[src/rtl/timer_rw_control.sv]
// ---------------------------------------------------------------------------
// timer_rw_control
// Bus interface and control-word logic for a three-counter 8253-style timer.
// Decodes CPU strobes, stores per-counter control words, sequences LSB/MSB
// byte loads and reads, handles counter-latch commands and drives the
// registered read bus.
//
// Ports
//   clk        system clock, bus pins sampled on the rising edge
//   reset_n    asynchronous active-low reset
//   cs_n       chip select (active low)
//   rd_n       read strobe (active low)
//   wr_n       write strobe (active low)
//   a          address: 0..2 counter, 3 control word
//   din        write data
//   dout       read data (registered)
//   dout_oe    read data drive enable (registered)
//   cnt_value  live counts, counter i at [i*CNT_W +: CNT_W]
//   ctrl_word  per-counter {RW1,RW0,M2,M1,M0,BCD}, counter i at [i*6 +: 6]
//   cw_load    one-cycle pulse: control word stored for counter i
//   cnt_wr     one-cycle pulse: count byte written to counter i
//   cnt_byte   byte carried with cnt_wr
//   cnt_msb    with cnt_wr: 0 = LSB, 1 = MSB
//   load_done  one-cycle pulse: full initial count written to counter i
// ---------------------------------------------------------------------------
module timer_rw_control #(
    parameter int unsigned NUM_CNT = 3,
    parameter int unsigned CNT_W   = 16
) (
    input  logic                     clk,
    input  logic                     reset_n,
    input  logic                     cs_n,
    input  logic                     rd_n,
    input  logic                     wr_n,
    input  logic [1:0]               a,
    input  logic [7:0]               din,
    output logic [7:0]               dout,
    output logic                     dout_oe,
    input  logic [NUM_CNT*CNT_W-1:0] cnt_value,
    output logic [NUM_CNT*6-1:0]     ctrl_word,
    output logic [NUM_CNT-1:0]       cw_load,
    output logic [NUM_CNT-1:0]       cnt_wr,
    output logic [7:0]               cnt_byte,
    output logic                     cnt_msb,
    output logic [NUM_CNT-1:0]       load_done
);

    localparam int unsigned CW_W     = 6;
    localparam logic [5:0]  CW_RESET = 6'b110000;
    localparam logic [1:0]  RW_LATCH = 2'b00;
    localparam logic [1:0]  RW_LSB   = 2'b01;
    localparam logic [1:0]  RW_MSB   = 2'b10;
    localparam logic [1:0]  RW_BOTH  = 2'b11;
    localparam logic [1:0]  A_CTRL   = 2'b11;

    // State and registered outputs
    logic [NUM_CNT*CW_W-1:0]         ctrl_word_q, ctrl_word_d;
    logic [NUM_CNT-1:0]              wr_ff_q, wr_ff_d;
    logic [NUM_CNT-1:0]              rd_ff_q, rd_ff_d;
    logic [NUM_CNT-1:0]              latched_q, latched_d;
    logic [NUM_CNT-1:0][CNT_W-1:0]   latch_reg_q, latch_reg_d;
    logic                            wr_hi_q, wr_hi_d;
    logic                            rd_lo_q, rd_lo_d;
    logic [NUM_CNT-1:0]              cw_load_q, cw_load_d;
    logic [NUM_CNT-1:0]              cnt_wr_q, cnt_wr_d;
    logic [NUM_CNT-1:0]              load_done_q, load_done_d;
    logic [7:0]                      cnt_byte_q, cnt_byte_d;
    logic                            cnt_msb_q, cnt_msb_d;
    logic [7:0]                      dout_q, dout_d;
    logic                            dout_oe_q, dout_oe_d;

    logic wr_edge_c;
    logic rd_end_c;
    logic rd_active_c;

    // Byte selected by a counter's RW field and its LSB/MSB flip-flop
    function automatic logic msb_sel(input logic [1:0] rw, input logic ff);
        logic r;
        case (rw)
            RW_LSB:  r = 1'b0;
            RW_MSB:  r = 1'b1;
            RW_BOTH: r = ff;
            default: r = 1'b0;
        endcase
        return r;
    endfunction

    // Strobe qualification. The history flops reset to "inactive" so a strobe
    // already low at reset release cannot produce an edge. A read end is
    // blocked while wr_n is low so a read and a write never complete together.
    assign wr_edge_c   = wr_hi_q & ~wr_n & ~cs_n & rd_n;
    assign rd_end_c    = rd_lo_q & rd_n & ~cs_n & wr_n;
    assign rd_active_c = ~cs_n & ~rd_n & wr_n;

    // Next-state and output logic
    always_comb begin : next_state
        logic [1:0]       rw;
        logic [CNT_W-1:0] src;
        logic             sel;

        rw          = 2'b00;
        src         = '0;
        sel         = 1'b0;
        ctrl_word_d = ctrl_word_q;
        wr_ff_d     = wr_ff_q;
        rd_ff_d     = rd_ff_q;
        latched_d   = latched_q;
        latch_reg_d = latch_reg_q;
        wr_hi_d     = wr_n;
        rd_lo_d     = ~rd_n;
        cw_load_d   = '0;
        cnt_wr_d    = '0;
        load_done_d = '0;
        cnt_byte_d  = cnt_byte_q;
        cnt_msb_d   = cnt_msb_q;
        dout_d      = 8'h00;
        dout_oe_d   = 1'b0;

        // Read bus: live source tracks cnt_value every cycle unless latched
        if (rd_active_c && (a != A_CTRL)) begin
            for (int i = 0; i < NUM_CNT; i++) begin
                if (a == 2'(i)) begin
                    rw        = ctrl_word_q[i*CW_W+4 +: 2];
                    src       = latched_q[i] ? latch_reg_q[i] : cnt_value[i*CNT_W +: CNT_W];
                    sel       = msb_sel(rw, rd_ff_q[i]);
                    dout_d    = sel ? src[8 +: 8] : src[0 +: 8];
                    dout_oe_d = 1'b1;
                end
            end
        end

        // Write edge: control word / latch command or count byte
        if (wr_edge_c) begin
            if (a == A_CTRL) begin
                for (int i = 0; i < NUM_CNT; i++) begin
                    if (din[7:6] == 2'(i)) begin
                        if (din[5:4] == RW_LATCH) begin
                            if (!latched_q[i]) begin
                                latch_reg_d[i] = cnt_value[i*CNT_W +: CNT_W];
                                latched_d[i]   = 1'b1;
                            end
                        end else begin
                            ctrl_word_d[i*CW_W +: CW_W] = din[5:0];
                            cw_load_d[i]                = 1'b1;
                            wr_ff_d[i]                  = 1'b0;
                            rd_ff_d[i]                  = 1'b0;
                            latched_d[i]                = 1'b0;
                        end
                    end
                end
            end else begin
                for (int i = 0; i < NUM_CNT; i++) begin
                    if (a == 2'(i)) begin
                        rw          = ctrl_word_q[i*CW_W+4 +: 2];
                        sel         = msb_sel(rw, wr_ff_q[i]);
                        cnt_wr_d[i] = 1'b1;
                        cnt_byte_d  = din;
                        cnt_msb_d   = sel;
                        if (rw == RW_BOTH) begin
                            wr_ff_d[i]     = ~wr_ff_q[i];
                            load_done_d[i] = wr_ff_q[i];
                        end else begin
                            load_done_d[i] = 1'b1;
                        end
                    end
                end
            end
        end

        // Read end: advance byte pointer and release the latch
        if (rd_end_c && (a != A_CTRL)) begin
            for (int i = 0; i < NUM_CNT; i++) begin
                if (a == 2'(i)) begin
                    rw = ctrl_word_q[i*CW_W+4 +: 2];
                    if (rw == RW_BOTH) begin
                        rd_ff_d[i] = ~rd_ff_q[i];
                        if (rd_ff_q[i]) begin
                            latched_d[i] = 1'b0;
                        end
                    end else begin
                        latched_d[i] = 1'b0;
                    end
                end
            end
        end
    end

    // State register
    always_ff @(posedge clk or negedge reset_n) begin
        if (!reset_n) begin
            ctrl_word_q <= {NUM_CNT{CW_RESET}};
            wr_ff_q     <= '0;
            rd_ff_q     <= '0;
            latched_q   <= '0;
            latch_reg_q <= '0;
            wr_hi_q     <= 1'b0;
            rd_lo_q     <= 1'b0;
            cw_load_q   <= '0;
            cnt_wr_q    <= '0;
            load_done_q <= '0;
            cnt_byte_q  <= 8'h00;
            cnt_msb_q   <= 1'b0;
            dout_q      <= 8'h00;
            dout_oe_q   <= 1'b0;
        end else begin
            ctrl_word_q <= ctrl_word_d;
            wr_ff_q     <= wr_ff_d;
            rd_ff_q     <= rd_ff_d;
            latched_q   <= latched_d;
            latch_reg_q <= latch_reg_d;
            wr_hi_q     <= wr_hi_d;
            rd_lo_q     <= rd_lo_d;
            cw_load_q   <= cw_load_d;
            cnt_wr_q    <= cnt_wr_d;
            load_done_q <= load_done_d;
            cnt_byte_q  <= cnt_byte_d;
            cnt_msb_q   <= cnt_msb_d;
            dout_q      <= dout_d;
            dout_oe_q   <= dout_oe_d;
        end
    end

    assign ctrl_word = ctrl_word_q;
    assign cw_load   = cw_load_q;
    assign cnt_wr    = cnt_wr_q;
    assign load_done = load_done_q;
    assign cnt_byte  = cnt_byte_q;
    assign cnt_msb   = cnt_msb_q;
    assign dout      = dout_q;
    assign dout_oe   = dout_oe_q;

endmodule

[config.mk]
export PLATFORM = asap7
export DESIGN_NAME = timer_rw_control
export DESIGN_NICKNAME = d
export VERILOG_FILES = /design/src/rtl/timer_rw_control.sv
export SDC_FILE = /design/constraint.sdc
export NUM_CORES = 1
export LEC_CHECK = 0
export ABC_AREA = 1
export BUFFER_PORTS_ARGS = -buffer_cell BUFx2_ASAP7_75t_R
export CAP_MARGIN = 20
export CORE_MARGIN = 1
export CORE_UTILIZATION = 55
export CORNER = TC
export CTS_CLUSTER_SIZE = 24
export DETAILED_ROUTE_END_ITERATION = 12
export PLACE_DENSITY = 0.81
export SLEW_MARGIN = 20
export SYNTH_ARGS = -nofsm -noshare
export SYNTH_HDL_FRONTEND = slang
export SYNTH_SLANG_ARGS = --single-unit
[constraint.sdc]
# times in ps, capacitances in fF
create_clock -name clk -period 360 [get_ports clk]
set_input_delay 0 -clock clk [delete_from_list [all_inputs] [get_ports clk]]
set_output_delay 0 -clock clk [all_outputs]
set_load 2 [all_outputs]
==> impl_metrics.yaml, run 1 <==
placement:
  hpwl_um: 1410
  place.port_buffers: 107
  finalWeightedCongestion: 0.549
  placed_cell_area_um2: 106
timing:
  setup_tns_ps: 0
  clock.fmax_mhz: 3110
  tightest_slew_ps: 222
  fin_worst_skew_ps: 5.82
  drv_slew: 0
  fin_crit_ps: 322
  hold_violations: 0
  maxSlewHeadroom_pct: 30.5
  setup_violations: 0
  rsz0062_at_grt: "false"
  timing.final.crit_share_pct: 89.4
clocking:
  clock_sinks: 104
  root_buffer: "BUFx4"
  cts_buffers: 9
  tritoncts: "done"
  cts.reportedPaths.clkPinSlew_ps: 32
  h-tree-depth: 3
  insertion_delay_ps: 70
  clock_path_buffers: 2
logic_synthesis:
  synth.most_common_cell: "OAI21x1"
  synth_cell_type_count: 25
  synth-seq-cells: 104
  yosysWarnings: 1
  syn_avg_cell_area_um2: 0.135
  synth_area_um2: 92.3
  synth_ff_type: "DFFASRHQNx1"
  synth_top_cell_area_share_pct: 42.7
  netlist_instances: 684
  synthArstFlopShare_pct: 100
  synth_area_leaders: "DFFASRHQNx1, OAI21x1, NOR2x1"
  ys_seq_area_share_pct: 42.7
  netlist.top_cell.by_area: "DFFASRHQNx1"
  synth_commonest_cells: "OAI21x1, DFFASRHQNx1, INVx1"
drt:
  drc: 0
  routed_wl_um: 2090
  wl_per_cell_um: 1.81
  drt-initial-drc-count: 168
  final_antenna_net_count: 0
  drt-pass1-iter-count: 3
  drt-vias-per-instance: 6.50
  vias: 7490
floorplan:
  die_h_um: 15.0
  die-area_um2: 224
  pin_count: 108
  die_w_um: 15.0
  rows: 47
  start_util_pct: 56.4
  core_area_um2: 164
cells_and_area:
  n_antenna_cell: 0
  final_nets: 1117
  fin_area_um2: 120
  synthToLayoutAreaGrowth_pct: 29.6
  post_route_cells_drive_above_1_share_pct: 36.4
flow_run:
  drv_cap: 0
pwr:
  power.leakage_nw: 88.1
  power.total_w: 0.000841
  ir_worst_vdd_v: 0.00249
  power.density_nw_per_um2: 7030
critical_path:
  crit_arrival_ps: 390
  cp-end-kind: "flop"
  reg2reg_depth: 8
  crit_fanout: 11
  cp_data_required_time_ps: 428
  start_kind: "flop"
  worst-setup-path-type: "reg2reg"
global_route:
  grt_pass1_wl_um: 3430
  grt_usage_pct: 11.7
  grt_start_max_net_pins: 46
  grt_pass1_vias: 7210
  grt_remaining_overflow: 0
outcome:
  status: "finished clean"
hold_path:
  min_path_type: "in2reg"
  hold_depth: 5
[flip-flops by register name, summed over array words and instances, names as in the netlist]
register,cells
wr_hi_q,1
load_done,3
dout_oe,1
cnt_wr,3
cnt_byte,8
wr_ff_q,3
rd_ff_q,3
rd_lo_q,1
ctrl_word,18
cw_load,3
dout,8
cnt_msb,1
latched_q,3
latch_reg_q,48
[final cells by class]
cell class | count | area, µm²
fillers | 815 | 44.1
clock buffers | 11 | 1.17
clock inverters | 5 | 0.496
tie cells | 104 | 4.55
inverters | 94 | 4.29
multi-input cells | 454 | 45.9
well taps | 94 | 2.74
flip-flops and latches | 104 | 39.4
repair buffers | 287 | 21.1
[metal layers]
metal | share of wire, % | GRT usage [%] | vias to the layer above | wire length, µm
M7 | 0 | 0 | - | 0
M6 | 0 | 0 | 0 | 0
M5 | 3.5 | 3.31 | 0 | 74
M4 | 11 | 3.08 | 73 | 223
M3 | 52 | 24.4 | 485 | 1080
M2 | 34 | 26.4 | 4110 | 711
M1 | - | - | 2822 | -
[worst max-delay path, stage by stage, from the launching register on]
cell and delay (ps):
DFFASRHQNx1 69, NOR2x2 18, NAND2x2 38, NOR2x1 60
AND2x2 58, NAND2x1 19, BUFx2 22, OAI21x1 10
BUFx2 21
[placed cells by master, fill, tap and decap left out]
master and n:
BUFx2 277, INVx4 3, OAI21x1 114, INVx1 89, AOI22x1 1, NAND2x2 6, AO21x1 46, INVx2 2
AOI21x1 43, BUFx3 11, INVx5 2, AND3x1 9, TIEHIx1 104, AO22x1 2, INVx6 2, BUFx4 9
OA21x2 30, NOR2x1 88, DFFASRHQNx1 104, AOI211x1 2, NOR2x2 5, AND2x2 36, NAND3x1 3, BUFx8 1
NAND2x1 67, OR3x1 2, INVx3 1
[stage by stage]
| stage | hold slack, ps | util, % | instances | setup slack [ps] |
|---|---|---|---|---|
| after CTS | 0.116 | 72.9 | 1150 | 46.8 |
| after detailed placement | 9.29 | 64.5 | 967 | 61.1 |
| after floorplan | -26.7 | - | 787 | 95.1 |
| final | 1.12 | 73.1 | 1153 | 38.0 |
| after global routing | 0.0685 | 73.1 | 1153 | 29.5 |
| after global placement | 9.20 | 64.5 | 967 | 70.0 |
[worst paths after layout]
check	startpoint	slack, ps	to
setup / recovery	wr_hi_q	38	ctrl_word[14]
hold / removal	cnt_value[8]	1	latch_reg_q[8]
setup reg to reg	wr_hi_q	38	ctrl_word[14]
hold reg to reg	ctrl_word[6]	56	ctrl_word[6]
max in group asynchronous	reset_n	223	ctrl_word[5]
min in group asynchronous	reset_n	3	latch_reg_q[32]
[repair_timing]
action / in CTS / in global routing
hold buffers: 167 / 3
hold endpoints to repair: 142 / 3
setup buffers: 0 / 0
gates resized for setup: 0 / 0
[kinds of logic after synthesis]
group,share of synthesized area [%]
AO/OA/AOI/OAI,28.3
buffers and inverters,7.50
flip-flops,42.7
other,0.0474
AND/OR/NAND/NOR,21.4
[power breakdown]
part | internal [W] | total, W | switching (W)
logic | 0.000144 | 0.000353 | 0.000209
clock network | 0.0000657 | 0.000189 | 0.000123
registers | 0.000283 | 0.000299 | 0.0000161
total | 0.000493 | 0.000841 | 0.000349
(Power assumes the default switching activity.)
==> inputs of run 2 (changes only) <==
--- a/config.mk
+++ b/config.mk
@@ -13,7 +13,8 @@
 export CORNER = TC
 export CTS_CLUSTER_SIZE = 24
 export DETAILED_ROUTE_END_ITERATION = 12
-export PLACE_DENSITY = 0.81
+export PLACE_DENSITY = 0.79
+export RECOVER_POWER = 100
 export SLEW_MARGIN = 20
 export SYNTH_ARGS = -nofsm -noshare
 export SYNTH_HDL_FRONTEND = slang
==> run 2 against run 1 <==
Sequential power hardly changed. Register-to-register slack worse by 11 ps. Fmax is 3.4% lower. Global-route usage is 0.36 points lower. Via count is 2.6% lower. Setup slack worse by 11 ps. Clock power is 6% lower. First-iteration DRC count is 27% lower. Clock skew is 0.29 ps higher. Sequential share of layout area hardly changed. Cell area hardly changed. Clock-buffer cell count is 1 lower. Critical path type unchanged.
==> impl_metrics.yaml, run 2 (same netlist as run 1, synthesis figures left out) <==
pwr:
  power.leakage_nw: 87.4
  power.density_nw_per_um2: 6910
  ir_worst_vdd_v: 0.00335
global_route:
  grt_start_max_net_pins: 55
  grt_pass1_wl_um: 3320
  grt_remaining_overflow: 0
  grt_usage_pct: 11.3
  grt_pass1_vias: 7050
drt:
  m4_length_um: 237
  final_antenna_net_count: 0
  drt-m2-wl_um: 699
  drt-pass1-iter-count: 4
  drc: 0
  m3WireLength_um: 1040
  vias: 7297
  drt-initial-drc-count: 123
  drt-vias-per-instance: 6.31
  wl_per_cell_um: 1.77
  routed_wl_um: 2050
outcome:
  status: "finished clean"
timing:
  hold_violations: 0
  drv_slew: 0
  maxSlewHeadroom_pct: 42.3
  tightest_slew_ps: 185
  clock.fmax_mhz: 3000
  fin_crit_ps: 333
  setup_violations: 0
  setup_tns_ps: 0
  rsz0062_at_grt: "false"
  whs_ps: 1.72
  fin_worst_skew_ps: 6.11
  timing.final.crit_share_pct: 92.6
cells_and_area:
  fill_cells: 841
  final_cell_mix: "BUFx2, OAI21x1, DFFASRHQNx1, TIEHIx1, INVx1"
  largest_reg_flops: 48
  synthToLayoutAreaGrowth_pct: 29.6
  final_common_cell: "BUFx2"
  post_route_cells_drive_above_1_share_pct: 36.0
  n_antenna_cell: 0
  largest_register: "latch_reg_q"
  final_nets: 1121
clocking:
  h-tree-depth: 3
  tritoncts: "done"
  root_buffer: "BUFx4"
  insertion_delay_ps: 69
  cts_buffers: 9
  cts.reportedPaths.clkPinSlew_ps: 33
  cts_resized: 0
  clock_path_buffers: 2
  clock_sinks: 104
floorplan:
  core_area_um2: 164
  start_util_pct: 56.4
  rows: 47
  pin_count: 108
  die-area_um2: 224
  die_h_um: 15.0
  die_w_um: 15.0
critical_path:
  crit_arrival_ps: 382
  cp_common_cell: "OAI21x1"
  critPathTopFamily: "buffers and inverters"
  cp-end-kind: "flop"
  max_stage_delay_ps: 68
  crit_fanout: 17
  worst-setup-path-type: "reg2reg"
  start_kind: "flop"
  path_cells: "NOR2x2 -> NAND2x2 -> INVx1 -> NAND2x1 -> BUFx2 -> OAI21x1 -> OAI21x1"
  path_buf_inv: 2
  worst_path_max_delay_cell: "DFFASRHQNx1"
  cp_data_required_time_ps: 409
flow_run:
  drv_cap: 0
hold_path:
  min_path_type: "in2reg"
placement:
  hpwl_um: 1390
  place.port_buffers: 107
  finalWeightedCongestion: 0.559
==> run 2: layer usage <==
metal / track usage (%) / share of wire (%) / vias up
M7: 0 / 0 / -
M6: 0 / 0 / 0
M5: 3.22 / 3.6 / 0
M4: 3.02 / 12 / 71
M3: 23.4 / 51 / 457
M2: 25.9 / 34 / 3939
M1: - / - / 2830
==> run 2: worst reg2reg max path, delay by kind of cell, from the launching register on <==
kind / cells / stage delay [ps]
buffers and inverters: 2 / 113
AND/OR/NAND/NOR: 3 / 94
flip-flops: 1 / 68
AO/OA/AOI/OAI: 2 / 39
==> run 2: area by class of cell <==
class | count | area [µm²] | share of cell area (%)
Multi-Input combinational cell | 454 | 45.7 | 38.2
Sequential cell | 104 | 39.4 | 33.0
Timing Repair Buffer | 291 | 21.3 | 17.8
Tie cell | 104 | 4.55 | 3.80
Inverter | 94 | 4.18 | 3.50
Tap cell | 94 | 2.74 | 2.29
Clock buffer | 10 | 0.991 | 0.829
Clock inverter | 6 | 0.729 | 0.609
==> run 2: final timing paths <==
path | from | endpoint | slack (ps) | depth (start not counted)
max | wr_hi_q | latch_reg_q[21] | 27 | 7
min in group asynchronous | reset_n | latch_reg_q[22] | 15 | 6
min reg2reg | ctrl_word[6] | ctrl_word[6] | 55 | 1
min | cnt_value[6] | latch_reg_q[6] | 2 | 5
max in group asynchronous | reset_n | latch_reg_q[47] | 169 | 8
max reg2reg | wr_hi_q | latch_reg_q[21] | 27 | 7
==> run 2: metrics by stage <==
step	total power, W	instances	area [µm²]	util [%]	worst slack, ps
after floorplan	0.000564	787	96.8	-	95.1
after global placement	0.000616	968	106	64.5	69.5
after detailed placement	0.000621	968	106	64.5	62.3
after CTS	0.000825	1145	119	72.7	44.1
after global routing	0.000856	1157	120	73.0	19.8
final	0.000827	1157	120	73.0	26.6
==> run 2: power breakdown <==
group	internal, W	switching (W)
registers	0.000283	0.0000160
clock network	0.0000568	0.000120
logic	0.000143	0.000208
total	0.000482	0.000344
==> run 2: what timing repair did <==
item,4_1_cts,5_1_grt
hold buffers,161,10
endpoints found under the hold margin,156,10
setup buffers,0,0
==> inputs of run 3 (changes only) <==
--- a/config.mk
+++ b/config.mk
@@ -13,7 +13,7 @@
 export CORNER = TC
 export CTS_CLUSTER_SIZE = 24
 export DETAILED_ROUTE_END_ITERATION = 12
-export PLACE_DENSITY = 0.79
+export PLACE_DENSITY = 0.89
 export RECOVER_POWER = 100
 export SLEW_MARGIN = 20
 export SYNTH_ARGS = -nofsm -noshare
==> run 3 against run 2 <==
Critical path depth is 2 lower. Sequential power about the same. First-iteration DRC count increased by 24%. Global-route usage is 0.23 points higher. Combinational power rose by 3%. Cell area increased by 1.9%. Via count is 3.6% higher. Total power up 3.3%. Clock skew increased by 0.72 ps. Routed wire length increased by 0.98%. Sequential share of layout area fell by 0.61 points. Clock power rose by 8%. Largest power group unchanged. Highest routed layer unchanged. Critical path type unchanged.
==> impl_metrics.yaml, run 3 (same netlist as run 1, synthesis figures left out) <==
timing:
  fin_worst_skew_ps: 6.83
  fin_crit_ps: 323
  maxSlewHeadroom_pct: 41.2
  setup_tns_ps: 0
  hold_violations: 0
  timing.final.crit_share_pct: 89.7
  tightest_slew_ps: 188
  clock.fmax_mhz: 3100
  setup_violations: 0
  rsz0062_at_grt: "false"
  drv_slew: 0
floorplan:
  rows: 47
  die-area_um2: 224
  core_area_um2: 164
  die_w_um: 15.0
  start_util_pct: 56.4
  pin_count: 108
  die_h_um: 15.0
clocking:
  insertion_delay_ps: 71
  hold_buffers: 182
  clock_path_buffers: 2
  root_buffer: "BUFx4"
  cts.reportedPaths.clkPinSlew_ps: 34
  cts_resized: 0
  cts_buffers: 9
  clock_sinks: 104
  postCtsSetupBuffers: 0
  h-tree-depth: 3
  tritoncts: "done"
cells_and_area:
  final_cell_mix: "BUFx2, OAI21x1, DFFASRHQNx1, TIEHIx1, INVx1"
  synthToLayoutAreaGrowth_pct: 32.0
  post_route_cells_drive_above_1_share_pct: 37.4
  final_cells: 1179
  largest_reg_flops: 48
  final_nets: 1143
  n_antenna_cell: 0
  largest_register: "latch_reg_q"
  final_common_cell: "BUFx2"
critical_path:
  path_cells: "NOR2x2 -> NAND2x2 -> NOR2x1 -> NAND2x2 -> OA21x2"
  crit_fanout: 28
  start_kind: "flop"
  worst-setup-path-type: "reg2reg"
  cp_data_required_time_ps: 412
  cp-end-kind: "flop"
  cp_common_cell: "NAND2x2"
  crit_arrival_ps: 375
  max_stage_delay_ps: 78
  worst_path_max_delay_cell: "NAND2x2"
flow_run:
  drv_cap: 0
pwr:
  power.leakage_nw: 89.7
  ir_worst_vdd_v: 0.00282
  power.density_nw_per_um2: 7010
placement:
  dp_cells: 968
  place.port_buffers: 107
  hpwl_um: 1360
  finalWeightedCongestion: 0.559
global_route:
  grt_usage_pct: 11.6
  grt_remaining_overflow: 0
  grt_pass1_wl_um: 3370
  grt_start_max_net_pins: 57
  grt_pass1_vias: 7004
hold_path:
  min_path_type: "in2reg"
drt:
  drt-pass1-iter-count: 4
  vias: 7559
  drt-vias-per-instance: 6.41
  wl_per_cell_um: 1.75
  routed_wl_um: 2070
  drc: 0
  final_antenna_net_count: 0
  drt-initial-drc-count: 152
outcome:
  status: "finished clean"
run 3: final timing paths:
| path | startpoint | end | slack (ps) | depth (start not counted) |
|---|---|---|---|---|
| setup / recovery | wr_hi_q | latch_reg_q[1] | 37 | 5 |
| hold / removal | cnt_value[26] | latch_reg_q[26] | 2 | 6 |
| setup reg to reg | wr_hi_q | latch_reg_q[1] | 37 | 5 |
| hold reg to reg | ctrl_word[15] | ctrl_word[15] | 56 | 1 |
| max in group asynchronous | reset_n | load_done[1] | 170 | 8 |
| min in group asynchronous | reset_n | ctrl_word[16] | 17 | 6 |
run 3: critical path: cells and delay by family, from the launching register on:
kind,cells,cell delay (ps)
DFF,1,68
and+or+nand+nor,4,182
AOI/OAI and AO/OA,1,45
run 3: final cells by class:
cell class / instances / area (µm²)
multi-input cells: 454 / 45.7
fillers: 806 / 41.9
flip-flops and latches: 104 / 39.4
repair buffers: 313 / 22.9
tie cells: 104 / 4.55
inverters: 94 / 4.20
well taps: 94 / 2.74
clock inverters: 6 / 1.30
clock buffers: 10 / 0.991
run 3: power breakdown:
part / switching (W) / internal (W)
clock: 0.000131 / 0.0000611
sequential: 0.0000163 / 0.000283
combinational: 0.000211 / 0.000151
total: 0.000359 / 0.000495
run 3: metrics by stage:
stage / util (%) / hold slack (ps) / power (W) / instance area, µm² / setup slack [ps]
finish: 74.4 / 1.60 / 0.000854 / 122 / 37.2
global route: 74.4 / 0.0830 / 0.000884 / 122 / 27.3
CTS: 74.0 / 0.0217 / 0.000850 / 121 / 61.0
detailed placement: 64.5 / 10.1 / 0.000620 / 106 / 67.8
global placement: 64.5 / 9.62 / 0.000617 / 106 / 72.5
floorplan: - / -26.7 / 0.000564 / 96.8 / 95.1
run 3: layer usage:
layer	global-route usage, %	wire length, µm	vias up
M7	0	0	-
M6	0	0	0
M1	-	-	2874
M3	23.7	1070	548
M5	2.58	58	0
M4	3.42	248	64
M2	26.9	694	4073
